===== config.mk =====
export PLATFORM = ihp-sg13g2
export DESIGN_NAME = spi_reg_loader_flat
export DESIGN_NICKNAME = d
export VERILOG_FILES = /design/src/rtl/spi_reg_loader_if.sv /design/src/rtl/spi_reg_loader.sv /design/src/flat_wrapper.sv
export SDC_FILE = /design/constraint.sdc
export NUM_CORES = 1
export LEC_CHECK = 0
export BUFFER_PORTS_ARGS = -buffer_cell sg13g2_buf_2
export CAP_MARGIN = 10
export CORE_MARGIN = 18
export CORE_UTILIZATION = 26
export DETAILED_ROUTE_END_ITERATION = 8
export PLACE_DENSITY = 0.5
export SYNTH_ARGS = -nofsm -noshare
export SYNTH_HDL_FRONTEND = slang
export SYNTH_SLANG_ARGS = --single-unit

===== constraint.sdc =====
create_clock -name clk -period 1.7 [get_ports clk]
set_input_delay 0.085 -clock clk [delete_from_list [all_inputs] [get_ports clk]]
set_output_delay 0.085 -clock clk [all_outputs]
set_load 0.02 [all_outputs]

===== src/rtl/spi_reg_loader_if.sv =====
// SPI pin bundle plus the register-write port that spi_reg_loader drives.
// The slave modport is the loader's view; master is the driver/consumer side.
interface spi_reg_loader_if #(
  parameter int unsigned ADDR_W = 6,
  parameter int unsigned DATA_W = 24
);
  logic              i_sclk;
  logic              i_mosi;
  logic              i_ss_n;
  logic              o_wr;
  logic [ADDR_W-1:0] o_wr_addr;
  logic [DATA_W-1:0] o_wr_data;

  modport slave (
    input  i_sclk, i_mosi, i_ss_n,
    output o_wr, o_wr_addr, o_wr_data
  );

  modport master (
    output i_sclk, i_mosi, i_ss_n,
    input  o_wr, o_wr_addr, o_wr_data
  );
endinterface


===== src/rtl/spi_reg_loader.sv =====
// SPI register-write receiver: synchronises the SPI pins, checks frame length,
// holds one pending write and commits it as a one-cycle strobe on vblank rise.
module spi_reg_loader #(
  parameter int unsigned ADDR_W      = 6,
  parameter int unsigned DATA_W      = 24,
  parameter int unsigned SYNC_STAGES = 2
) (
  input  logic                  clk,
  input  logic                  rst_n,
  spi_reg_loader_if.slave       bus,
  input  logic                  i_vblank,
  output logic                  o_pending,
  output logic                  o_err,
  output logic                  o_overrun
);

  localparam int unsigned FRAME_W = ADDR_W + DATA_W;
  localparam int unsigned CNT_W   = $clog2(FRAME_W + 2);
  localparam int unsigned FLUSH_W = $clog2(SYNC_STAGES + 1);
  localparam logic [CNT_W-1:0]   CNT_FULL   = CNT_W'(FRAME_W);
  localparam logic [CNT_W-1:0]   CNT_SAT    = CNT_W'(FRAME_W + 1);
  localparam logic [FLUSH_W-1:0] FLUSH_DONE = FLUSH_W'(SYNC_STAGES);

  typedef enum logic {IDLE, SHIFT} state_e;

  logic [SYNC_STAGES-1:0] sclk_sync_q, mosi_sync_q, ss_sync_q;
  logic                   sclk_prev_q, mosi_prev_q, ss_prev_q, vb_prev_q;
  logic [FLUSH_W-1:0]     flush_q, flush_d;
  logic                   armed_q, armed_d;

  state_e                 state_q, state_d;
  logic [CNT_W-1:0]       cnt_q, cnt_d;
  logic [FRAME_W-1:0]     shift_q, shift_d;
  logic                   pend_q, pend_d;
  logic [ADDR_W-1:0]      pend_addr_q, pend_addr_d;
  logic [DATA_W-1:0]      pend_data_q, pend_data_d;
  logic                   wr_q, wr_d;
  logic [ADDR_W-1:0]      wr_addr_q, wr_addr_d;
  logic [DATA_W-1:0]      wr_data_q, wr_data_d;
  logic                   err_q, err_d;
  logic                   ovr_q, ovr_d;

  logic sclk_s, ss_s, sclk_rise, ss_rise, ss_fall, vb_rise, commit, frame_ok;

  assign sclk_s    = sclk_sync_q[SYNC_STAGES-1];
  assign ss_s      = ss_sync_q[SYNC_STAGES-1];
  assign sclk_rise = sclk_s & ~sclk_prev_q;
  assign ss_rise   = ss_s & ~ss_prev_q;
  // A select held low across reset would look like a fresh falling edge once
  // the idle reset values flush out; only arm after a genuine high is seen.
  assign ss_fall   = armed_q & ~ss_s & ss_prev_q;
  assign vb_rise   = i_vblank & ~vb_prev_q;
  assign commit    = vb_rise & pend_q;

  always_ff @(posedge clk) begin
    if (!rst_n) begin
      sclk_sync_q <= '0;
      mosi_sync_q <= '0;
      ss_sync_q   <= '1;
      sclk_prev_q <= 1'b0;
      mosi_prev_q <= 1'b0;
      ss_prev_q   <= 1'b1;
      vb_prev_q   <= 1'b0;
      flush_q     <= '0;
      armed_q     <= 1'b0;
    end else begin
      sclk_sync_q <= {sclk_sync_q[SYNC_STAGES-2:0], bus.i_sclk};
      mosi_sync_q <= {mosi_sync_q[SYNC_STAGES-2:0], bus.i_mosi};
      ss_sync_q   <= {ss_sync_q[SYNC_STAGES-2:0], bus.i_ss_n};
      sclk_prev_q <= sclk_s;
      mosi_prev_q <= mosi_sync_q[SYNC_STAGES-1];
      ss_prev_q   <= ss_s;
      vb_prev_q   <= i_vblank;
      flush_q     <= flush_d;
      armed_q     <= armed_d;
    end
  end

  always_ff @(posedge clk) begin
    if (!rst_n) begin
      state_q     <= IDLE;
      cnt_q       <= '0;
      shift_q     <= '0;
      pend_q      <= 1'b0;
      pend_addr_q <= '0;
      pend_data_q <= '0;
      wr_q        <= 1'b0;
      wr_addr_q   <= '0;
      wr_data_q   <= '0;
      err_q       <= 1'b0;
      ovr_q       <= 1'b0;
    end else begin
      state_q     <= state_d;
      cnt_q       <= cnt_d;
      shift_q     <= shift_d;
      pend_q      <= pend_d;
      pend_addr_q <= pend_addr_d;
      pend_data_q <= pend_data_d;
      wr_q        <= wr_d;
      wr_addr_q   <= wr_addr_d;
      wr_data_q   <= wr_data_d;
      err_q       <= err_d;
      ovr_q       <= ovr_d;
    end
  end

  always_comb begin
    flush_d     = (flush_q == FLUSH_DONE) ? flush_q : flush_q + FLUSH_W'(1);
    armed_d     = armed_q | ((flush_q == FLUSH_DONE) & ss_s);
    state_d     = state_q;
    cnt_d       = cnt_q;
    shift_d     = shift_q;
    pend_d      = pend_q;
    pend_addr_d = pend_addr_q;
    pend_data_d = pend_data_q;
    wr_d        = 1'b0;
    wr_addr_d   = '0;
    wr_data_d   = '0;
    err_d       = 1'b0;
    ovr_d       = 1'b0;
    frame_ok    = 1'b0;

    if (commit) begin
      wr_d      = 1'b1;
      wr_addr_d = pend_addr_q;
      wr_data_d = pend_data_q;
      pend_d    = 1'b0;
    end

    case (state_q)
      IDLE: begin
        if (ss_fall) begin
          state_d = SHIFT;
          cnt_d   = '0;
        end
      end
      SHIFT: begin
        if (ss_rise) begin
          state_d = IDLE;
          if (cnt_q == CNT_FULL) frame_ok = 1'b1;
          else                   err_d    = 1'b1;
        end else if (sclk_rise) begin
          // mosi is taken from its history flop: one cycle older than the
          // sclk edge, well inside the data-stable half period.
          shift_d = {shift_q[FRAME_W-2:0], mosi_prev_q};
          if (cnt_q != CNT_SAT) cnt_d = cnt_q + CNT_W'(1);
        end
      end
      default: state_d = IDLE;
    endcase

    if (frame_ok) begin
      pend_d      = 1'b1;
      pend_addr_d = shift_q[FRAME_W-1:DATA_W];
      pend_data_d = shift_q[DATA_W-1:0];
      ovr_d       = pend_q & ~commit;
    end
  end

  assign bus.o_wr      = wr_q;
  assign bus.o_wr_addr = wr_addr_q;
  assign bus.o_wr_data = wr_data_q;
  assign o_pending     = pend_q;
  assign o_err         = err_q;
  assign o_overrun     = ovr_q;

endmodule

===== src/flat_wrapper.sv =====
// flat-port wrapper written by rule: the top's interface ports become plain ports
module spi_reg_loader_flat 
#(
  parameter int unsigned ADDR_W      = 6,
  parameter int unsigned DATA_W      = 24,
  parameter int unsigned SYNC_STAGES = 2
)
  (clk, rst_n, i_vblank, o_pending, o_err, o_overrun, bus_i_sclk, bus_i_mosi, bus_i_ss_n, bus_o_wr, bus_o_wr_addr, bus_o_wr_data);
  spi_reg_loader_if #(.ADDR_W(ADDR_W), .DATA_W(DATA_W)) bus_i ();
  input  logic clk;
  input  logic rst_n;
  input  logic i_vblank;
  output logic o_pending;
  output logic o_err;
  output logic o_overrun;
  input wire logic [$bits(bus_i.i_sclk)-1:0] bus_i_sclk;
  input wire logic [$bits(bus_i.i_mosi)-1:0] bus_i_mosi;
  input wire logic [$bits(bus_i.i_ss_n)-1:0] bus_i_ss_n;
  output wire logic [$bits(bus_i.o_wr)-1:0] bus_o_wr;
  output wire logic [$bits(bus_i.o_wr_addr)-1:0] bus_o_wr_addr;
  output wire logic [$bits(bus_i.o_wr_data)-1:0] bus_o_wr_data;
  assign bus_i.i_sclk = bus_i_sclk;
  assign bus_i.i_mosi = bus_i_mosi;
  assign bus_i.i_ss_n = bus_i_ss_n;
  assign bus_o_wr = bus_i.o_wr;
  assign bus_o_wr_addr = bus_i.o_wr_addr;
  assign bus_o_wr_data = bus_i.o_wr_data;
  spi_reg_loader #(.ADDR_W(ADDR_W), .DATA_W(DATA_W), .SYNC_STAGES(SYNC_STAGES)) u_core (.clk(clk), .rst_n(rst_n), .bus(bus_i), .i_vblank(i_vblank), .o_pending(o_pending), .o_err(o_err), .o_overrun(o_overrun));
endmodule

==> impl_metrics.toml, run 1 <==
[die]
num_rows = 46
die_area_sq_mm = 0.0452
boundaryPins = 40
taps = 0
coreArea_sq_mm = 0.0306
die_h_um = 213
die_width_um = 213
start_util = 0.265

[yosys]
mappedNetlistArea_sq_mm = 0.00811
synthFlopType = "dfrbpq_1"
synth_cell_types = 24
synth_top_cells_by_count = "dfrbpq_1, and2_1, a21oi_1, nand2b_1, nand2_1"
postSynthAreaPerCell_sq_um = 21.5
synth_top_area_share = 0.682
ys_seq_area_frac = 0.682
synthCells = 378
yosysTopAreaCell = "dfrbpq_1"
ys_top_cells_by_area = "dfrbpq_1, and2_1, mux2_1"
synth_most_common_cell = "dfrbpq_1"
ys_warn_count = 1
ys_ff_latch = 113

[critical_path]
worstPathRequired_ps = 1950
crit_fanout = 7
r2r_slack_ps = 380
critPathArrivalTime_ps = 1560
path_cells = "nor2b_1 > nand3_1 > buf_1 > mux2_1 > and2_1"
end_kind = "flip-flop"
critPathKind = "flip-flop to flip-flop"
critPathMaxStageDelay_ps = 350
path_buf_inv = 1
slowest_stage = "nand3_1"
critPathTopFamily = "simple AND/OR/NAND/NOR gates"
critPathLaunchType = "flip-flop"

[grt]
grt_pass1_vias = 3151
grt_pass1_wl_mm = 19.4
grtUsageTotal = 0.0381
overflow = 0
antenna_found_initial = 0
grt_max_degree = 17

[timing]
maxSlewViolCount = 0
finClkSkew_ps = 6.46
min_period_ps = 1320
hold_slack_ps = 251
fmax_mhz = 758
tightest_slew_ps = 359
drv_fanout = 1
fin_tns_setup_ps = 0
hold_viol_final = 0
max-slew-margin-rel = 0.857
setup_viol = 0
rsz0062_at_grt = "false"
finalCritPeriodShare = 0.776

[routing]
vias = 2829
drt-wirelength-per-cell_um = 19.3
drcViolationCount = 0
postRouteAntennaNets = 0
drt-total-wl_mm = 11.8
dr.pass1.iters = 4
drtIter0Drc = 81
vias_per_cell = 4.65

[job]
drv_cap = 0

[power]
p_total_uw = 7570
leakagePower_uw = 1.29
ir_drop_mv = 9.35
power_density_mw_per_mm2 = 683

[clocking]
cts_tree = "built"
clkSinkCount = 113
path_clk_slew_ps = 20
h-tree-depth = 5
cts-root-buf = "buf_8"
cts_buffers = 49
clk_latency_ps = 370
ctsLongestPathBuffers = 3
post_cts.repair.setup_buffers = 0

[placement]
dpl.hpwl_mm = 8.51
placed_area_sq_mm = 0.00941
io_buffers = 39
dp_cells = 540
gp_congestion = 0.450

[final_layout]
drive_gt1_frac = 0.156
multi_input_area_sq_mm = 0.00238
regArea_sq_mm = 0.00554
fin_cells = 609
layout.nets = 602
final_cell_area_sq_mm = 0.0111
area_delta_synth_final_pct = 36.6
diodes = 0
nFillCells = 1935

[status]
failed_checks = "max-fanout violations"
status = "finished, violations left"

[hold_path]
hold_class = "input port to flip-flop"
-- worst paths after layout --
path | startpoint | to | cells after the start
hold / removal | bus_i_mosi | u_core.mosi_sync_q[0] | 3
setup reg to reg | u_core.sclk_sync_q[1] | u_core.shift_q[18] | 5
hold reg to reg | u_core.sclk_sync_q[0] | u_core.sclk_sync_q[1] | 1
setup / recovery | u_core.sclk_sync_q[1] | u_core.shift_q[18] | 5
-- cell usage in the layout (no fill, tap or decap) --
cell type      instances
dfrbpq_1             113
tiehi                113
and2_1                67
buf_2                 42
buf_8                 36
nand2b_1              35
a21oi_1               35
nand2_1               34
mux2_1                30
buf_1                 26
inv_1                 22
buf_16                16
nor2_1                10
o21ai_1                5
dlygate4sd3_1          5
nor3_1                 4
nor2b_1                3
nand3_1                2
and4_1                 2
a22oi_1                2
and3_1                 1
nand4_1                1
or2_1                  1
nand3b_1               1
a21o_1                 1
nor4_2                 1
xnor2_1                1
-- cell families (layout without fill, tap and decap cells) --
family / after synthesis / after routing / synth area share
AND/OR/NAND/NOR: 162 / 162 / 0.175
flip-flops: 113 / 113 / 0.682
AO/OA/AOI/OAI: 43 / 43 / 0.0490
multiplexers: 30 / 30 / 0.0671
buffers and inverters: 28 / 147 / 0.0237
other: 1 / 113 / 0.000894
XOR/XNOR: 1 / 1 / 0.00179
-- per-layer routing --
layer / track usage / routed length (um) / share of wire
Metal2: 0.0960 / 6730 / 0.57
Metal3: 0.0603 / 4940 / 0.42
Metal4: 0 / 89 / 0.0076
Metal5: 0 / 0 / 0
-- tightest hold or removal path: stages --
cell	delay, ps
dlygate4sd3_1	360
buf_2	70
and2_1	60
-- per-stage QoR --
step	utilization	worst slack [ps]
global placement	0.307	368
finish	0.362	381
floorplan	-	602
global route	0.362	232
detailed placement	0.307	375
CTS	0.362	361
-- registers in the layout (all words and copies together) (netlist names) --
register,count
u_core.armed_q,1
u_core.pend_data_q,24
u_core.sclk_prev_q,1
u_core.pend_addr_q,6
u_core.ss_prev_q,1
u_core.sclk_sync_q,2
u_core.vb_prev_q,1
u_core.o_pending,1
u_core.state_q,1
u_core.cnt_q,5
u_core.ss_sync_q,2
u_core.flush_q,2
u_core.bus.o_wr,1
u_core.mosi_prev_q,1
u_core.o_err,1
u_core.shift_q,30
u_core.mosi_sync_q,2
u_core.bus.o_wr_data,24
u_core.o_overrun,1
u_core.bus.o_wr_addr,6
-- timing repair --
action                                 4_1_cts  5_1_grt
endpoints found under the hold margin        5        0
hold buffers                                 5        0
setup endpoints to repair                    0        0
gates resized for setup                      0        0
-- layout make-up --
| cell class | count | share of cell area |
|---|---|---|
| sequential | 113 | 0.500 |
| clock inverter | 15 | 0.00737 |
| clock buffer | 49 | 0.136 |
| multi-input combinational | 236 | 0.215 |
| tie | 113 | 0.0740 |
| timing repair buffer | 76 | 0.0652 |
| inverter | 7 | 0.00344 |
-- power breakdown --
part | internal [uW] | switching [uW]
sequential | 3620 | 7.51
combinational | 26.6 | 57.3
clock | 2810 | 1040
total | 6460 | 1110
(Power assumes the default switching activity.)
==> run 2: changes to the inputs <==
--- a/config.mk
+++ b/config.mk
@@ -10,7 +10,7 @@
 export CORE_MARGIN = 18
 export CORE_UTILIZATION = 26
 export DETAILED_ROUTE_END_ITERATION = 8
-export PLACE_DENSITY = 0.5
+export PLACE_DENSITY = 0.52
 export SYNTH_ARGS = -nofsm -noshare
 export SYNTH_HDL_FRONTEND = slang
 export SYNTH_SLANG_ARGS = --single-unit
==> constraint.sdc (replaced) <==
create_clock -name clk -period 1.1 [get_ports clk]
set_input_delay 0.055 -clock clk [delete_from_list [all_inputs] [get_ports clk]]
set_output_delay 0.055 -clock clk [all_outputs]
set_load 0.02 [all_outputs]
==> impl_metrics.toml, run 2 (synthesis results as in run 1) <==
[die]
boundaryPins = 40
die_h_um = 213
taps = 0
die_width_um = 213
coreArea_sq_mm = 0.0306
num_rows = 46
start_util = 0.265
die_area_sq_mm = 0.0452

[critical_path]
ff2ff_path_depth = 7
critPathKind = "flip-flop to flip-flop"
reg2reg_from = "u_core.cnt_q[1]"
critPathLaunchType = "flip-flop"
end_kind = "flip-flop"
r2r_slack_ps = 20
critPathArrivalTime_ps = 1310
r2r-end = "u_core.pend_data_q[17]"
crit_fanout = 8
cp_common_cell = "buf_8"
path_cells = "nand4_1 > nor4_2 > buf_2 > buf_8 > buf_8 > nand2b_1 > a21oi_2"
worstPathRequired_ps = 1330
critPathMaxStageDelay_ps = 190
slowest_stage = "dfrbpq_1"

[placement]
dpl.hpwl_mm = 8.70
dp_slack_ps = -29.3
gp_congestion = 0.451
io_buffers = 39

[final_layout]
fin_util = 0.377
multi_input_area_sq_mm = 0.00252
area_delta_synth_final_pct = 42.3
regMostFlops = "u_core.shift_q"
final_common_cell = "tiehi"
final_cell_mix = "tiehi, dfrbpq_1, and2_1"
layout.nets = 612
nFillCells = 1918
largest_reg_flops = 30
regArea_sq_mm = 0.00554
diodes = 0
drive_gt1_frac = 0.225

[grt]
grt_max_degree = 17
overflow = 0
grtUsageTotal = 0.0384
grt_pass1_wl_mm = 20.0
antenna_found_initial = 0
grt_pass1_vias = 3219

[routing]
wl_metal2_mm = 7.41
drcViolationCount = 0
route.metal3.wl_mm = 5.10
drtIter0Drc = 83
vias_per_cell = 4.77
dr.pass1.iters = 3
postRouteAntennaNets = 0
drt-wirelength-per-cell_um = 20.2
vias = 2950
drt-total-wl_mm = 12.5
wl_metal4_um = 18
maxUsedRoutingLayer = "Metal4"

[timing]
fmax_mhz = 925
drv_fanout = 1
min_period_ps = 1080
setup_viol = 0
hold_slack_ps = 47.7
tightest_slew_ps = 232
rsz0062_at_grt = "true"
setup_ws_ps = 19.2
max-slew-margin-rel = 0.907
maxSlewViolCount = 0
hold_viol_final = 0
finClkSkew_ps = 5.19
finalCritPeriodShare = 0.983

[power]
power_density_mw_per_mm2 = 1020
leakagePower_uw = 1.27
ir_drop_mv = 9.78
p_total_uw = 11700

[clocking]
clk_latency_ps = 360
cts_buffers = 49
cts_tree = "built"
h-tree-depth = 5
path_clk_slew_ps = 20
ctsLongestPathBuffers = 3
clkSinkCount = 113
cts-root-buf = "buf_8"

[hold_path]
whs_path_depth = 4
worstHoldEndpoint = "u_core.cnt_q[4]"
min_from = "rst_n"
hold_class = "input port to flip-flop"

[status]
failed_checks = "max-fanout violations"
status = "finished, violations left"

[job]
drv_cap = 0
==> run 2: cell types whose count changed in the layout (fill, tap and decap cells not counted), moves of 3 or more <==
cell     before  now
nand2_1      34   19
nand2_2       0   15
buf_16       16   20
a21oi_2       0   13
a21oi_1      35   22
buf_8        36   41
buf_4         0    3
==> run 2: how the worst max path moves through the flow <==
stage	endpoint	depth (start not counted)	slack, ps	from
floorplan	u_core.shift_q[22]	6	2	u_core.ss_sync_q[1]
global placement	u_core.bus.o_wr_data[11]	5	20	u_core.vb_prev_q
detailed placement	u_core.pend_data_q[9]	6	-30	u_core.cnt_q[3]
CTS	u_core.pend_data_q[22]	6	-3	u_core.cnt_q[3]
global route	u_core.pend_data_q[20]	7	-60	u_core.cnt_q[1]
finish	u_core.pend_data_q[17]	7	20	u_core.cnt_q[1]
==> run 2: final cells by class <==
type | instances | area share
flip-flops and latches | 113 | 0.480
repair buffers | 86 | 0.0902
clock inverters | 15 | 0.00707
multi-input cells | 236 | 0.218
tie cells | 113 | 0.0710
inverters | 7 | 0.00330
clock buffers | 49 | 0.130
==> run 2: timing repair <==
item	in CTS	in global routing
setup buffers	0	2
pin swaps	0	13
resized for setup	12	52
hold buffers	4	0
endpoints found under the setup margin	21	67
endpoints found under the hold margin	4	0
==> run 2: where the power goes <==
group | switching (uW) | internal (uW)
logic | 93.1 | 41.9
clock network | 1640 | 4340
registers | 12.0 | 5600
total | 1740 | 9980
==> run 2: worst max-delay path: cells and delay by family, from the launching register on <==
| family | cells | cell delay, ps |
|---|---|---|
| simple gates | 3 | 410 |
| buf+inv | 3 | 280 |
| flops | 1 | 190 |
| compound gates | 1 | 60 |
==> run 2: layer usage <==
layer	vias up	track usage
Metal5	-	0
Metal4	0	0
Metal3	6	0.0596
Metal2	1254	0.0981
Metal1	1690	-
==> run 2: through the flow <==
step	TNS, ps	cell area [sq um]	cells
2_1_floorplan	0	8930	490
3_3_place_gp	0	9480	549
3_5_place_dp	-294	9480	549
4_1_cts	-3.11	11200	617
5_1_grt	-1140	11500	619
6_report	0	11500	619
==> run 3: changes to the inputs <==
--- a/config.mk
+++ b/config.mk
@@ -11,6 +11,8 @@
 export CORE_UTILIZATION = 26
 export DETAILED_ROUTE_END_ITERATION = 8
 export PLACE_DENSITY = 0.52
+export REMOVE_ABC_BUFFERS = 1
+export SETUP_SLACK_MARGIN = 0.2
 export SYNTH_ARGS = -nofsm -noshare
 export SYNTH_HDL_FRONTEND = slang
 export SYNTH_SLANG_ARGS = --single-unit
==> impl_metrics.toml, run 3 (synthesis results as in run 1) <==
[status]
status = "finished, violations left"
failed_checks = "max-fanout violations"

[critical_path]
critPathArrivalTime_ps = 1300
critPathTopFamily = "simple AND/OR/NAND/NOR gates"
crit_fanout = 4
critPathLaunch = "u_core.ss_prev_q"
r2r_slack_ps = 50
slowest_stage = "and3_2"
worstSetupEndpoint = "u_core.shift_q[24]"
path_buf_inv = 3
cp_common_cell = "buf_8"
path_cells = "nand2b_2 > buf_8 > buf_8 > and3_2 > buf_8 > mux2_1 > and2_1"
critPathMaxStageDelay_ps = 180
critPathLaunchType = "flip-flop"
ff2ff_path_depth = 7
critPathKind = "flip-flop to flip-flop"
r2r-end = "u_core.shift_q[24]"
end_kind = "flip-flop"
worstPathRequired_ps = 1350
reg2reg_from = "u_core.ss_prev_q"
cp.depth = 7

[final_layout]
final_common_cell = "tiehi"
area_delta_synth_final_pct = 50.3
regMostFlops = "u_core.shift_q"
layout.nets = 642
largest_reg_flops = 30
diodes = 0
final_cell_mix = "tiehi, dfrbpq_1, and2_1"
nFillCells = 1864
drive_gt1_frac = 0.265

[placement]
dpl.hpwl_mm = 8.72
gp_congestion = 0.460
io_buffers = 39

[timing]
hold_viol_final = 0
hold_slack_ps = 31.0
min_period_ps = 1050
fmax_mhz = 957
rsz0062_at_grt = "true"
finalCritPeriodShare = 0.950
maxSlewViolCount = 0
max-slew-margin-rel = 0.911
finClkSkew_ps = 7.09
fin_tns_setup_ps = 0
setup_viol = 0
drv_fanout = 1
tightest_slew_ps = 223

[grt]
grt_pass1_vias = 3320
grt_max_degree = 17
antenna_found_initial = 0
overflow = 0
grtUsageTotal = 0.0403
grt_pass1_wl_mm = 20.6

[routing]
vias = 3020
drcViolationCount = 0
dr.pass1.iters = 4
route.metal3.wl_mm = 5.28
drt-total-wl_mm = 12.8
drtIter0Drc = 82
drt-wirelength-per-cell_um = 19.7
wl_metal2_mm = 7.43
vias_per_cell = 4.65
wl_metal4_um = 81
postRouteAntennaNets = 0

[clocking]
path_clk_slew_ps = 20
h-tree-depth = 5
cts-root-buf = "buf_8"
clk_latency_ps = 370
cts_buffers = 49
cts_tree = "built"
clkSinkCount = 113
ctsLongestPathBuffers = 3

[die]
taps = 0
die_h_um = 213
boundaryPins = 40
num_rows = 46
start_util = 0.265
coreArea_sq_mm = 0.0306
die_area_sq_mm = 0.0452
die_width_um = 213

[hold_path]
hold_class = "input port to flip-flop"

[job]
drv_cap = 0

[power]
power_density_mw_per_mm2 = 964
ir_drop_mv = 12.4
leakagePower_uw = 1.25
[run 3: worst reg2reg max path: cells and delay by family (launching register included)]
family	cells	stage delay, ps
buf+inv	3	240
mux	1	160
flops	1	170
simple gates	3	360
[run 3: how the worst min path moves through the flow]
| stage | slack, ps | endpoint | cells after the start | from |
|---|---|---|---|---|
| after global placement | 210 | u_core.mosi_sync_q[0] | 2 | bus_i_mosi |
| after global routing | 40 | u_core.vb_prev_q | 3 | rst_n |
| after floorplan | 130 | u_core.ss_prev_q | 1 | rst_n |
| final | 30 | u_core.vb_prev_q | 3 | rst_n |
| after detailed placement | 210 | u_core.mosi_sync_q[0] | 2 | bus_i_mosi |
| after CTS | 30 | u_core.vb_prev_q | 3 | rst_n |
[run 3: report_power, final]
part           internal, uW  switching, uW
clock network          4340           1650
logic                  55.3           98.9
registers              5600           11.8
total                 10000           1760
[run 3: metrics by stage]
stage	cell area [sq um]	setup slack (ps)	power, uW	utilization	cells
floorplan	8770	-824	5730	-	469
detailed placement	9640	-30.3	5780	0.315	558
global placement	9620	-24.5	5780	0.314	556
global route	12200	-4.61	12100	0.398	649
finish	12200	54.9	11800	0.398	649
CTS	11800	24.5	11800	0.386	639
[run 3: timing repair]
item,4_1_cts,5_1_grt
setup buffers,13,10
pin swaps,21,23
gates resized for setup,52,43
hold endpoints to repair,4,0
endpoints found under the setup margin,92,96
hold buffers,4,0
[run 3: area by class of cell]
| type | instances | area [sq um] | area share |
|---|---|---|---|
| Clock inverter | 15 | 81.6 | 0.00669 |
| Clock buffer | 49 | 1500 | 0.123 |
| Tie cell | 113 | 820 | 0.0672 |
| Sequential cell | 113 | 5540 | 0.454 |
| Multi-Input combinational cell | 236 | 2580 | 0.211 |
| Timing Repair Buffer | 116 | 1630 | 0.134 |
| Inverter | 7 | 38.1 | 0.00312 |
[run 3: per-layer routing]
layer   part of all wire  track usage
Metal5                 0            0
Metal4            0.0063            0
Metal3              0.41       0.0611
Metal2              0.58        0.105
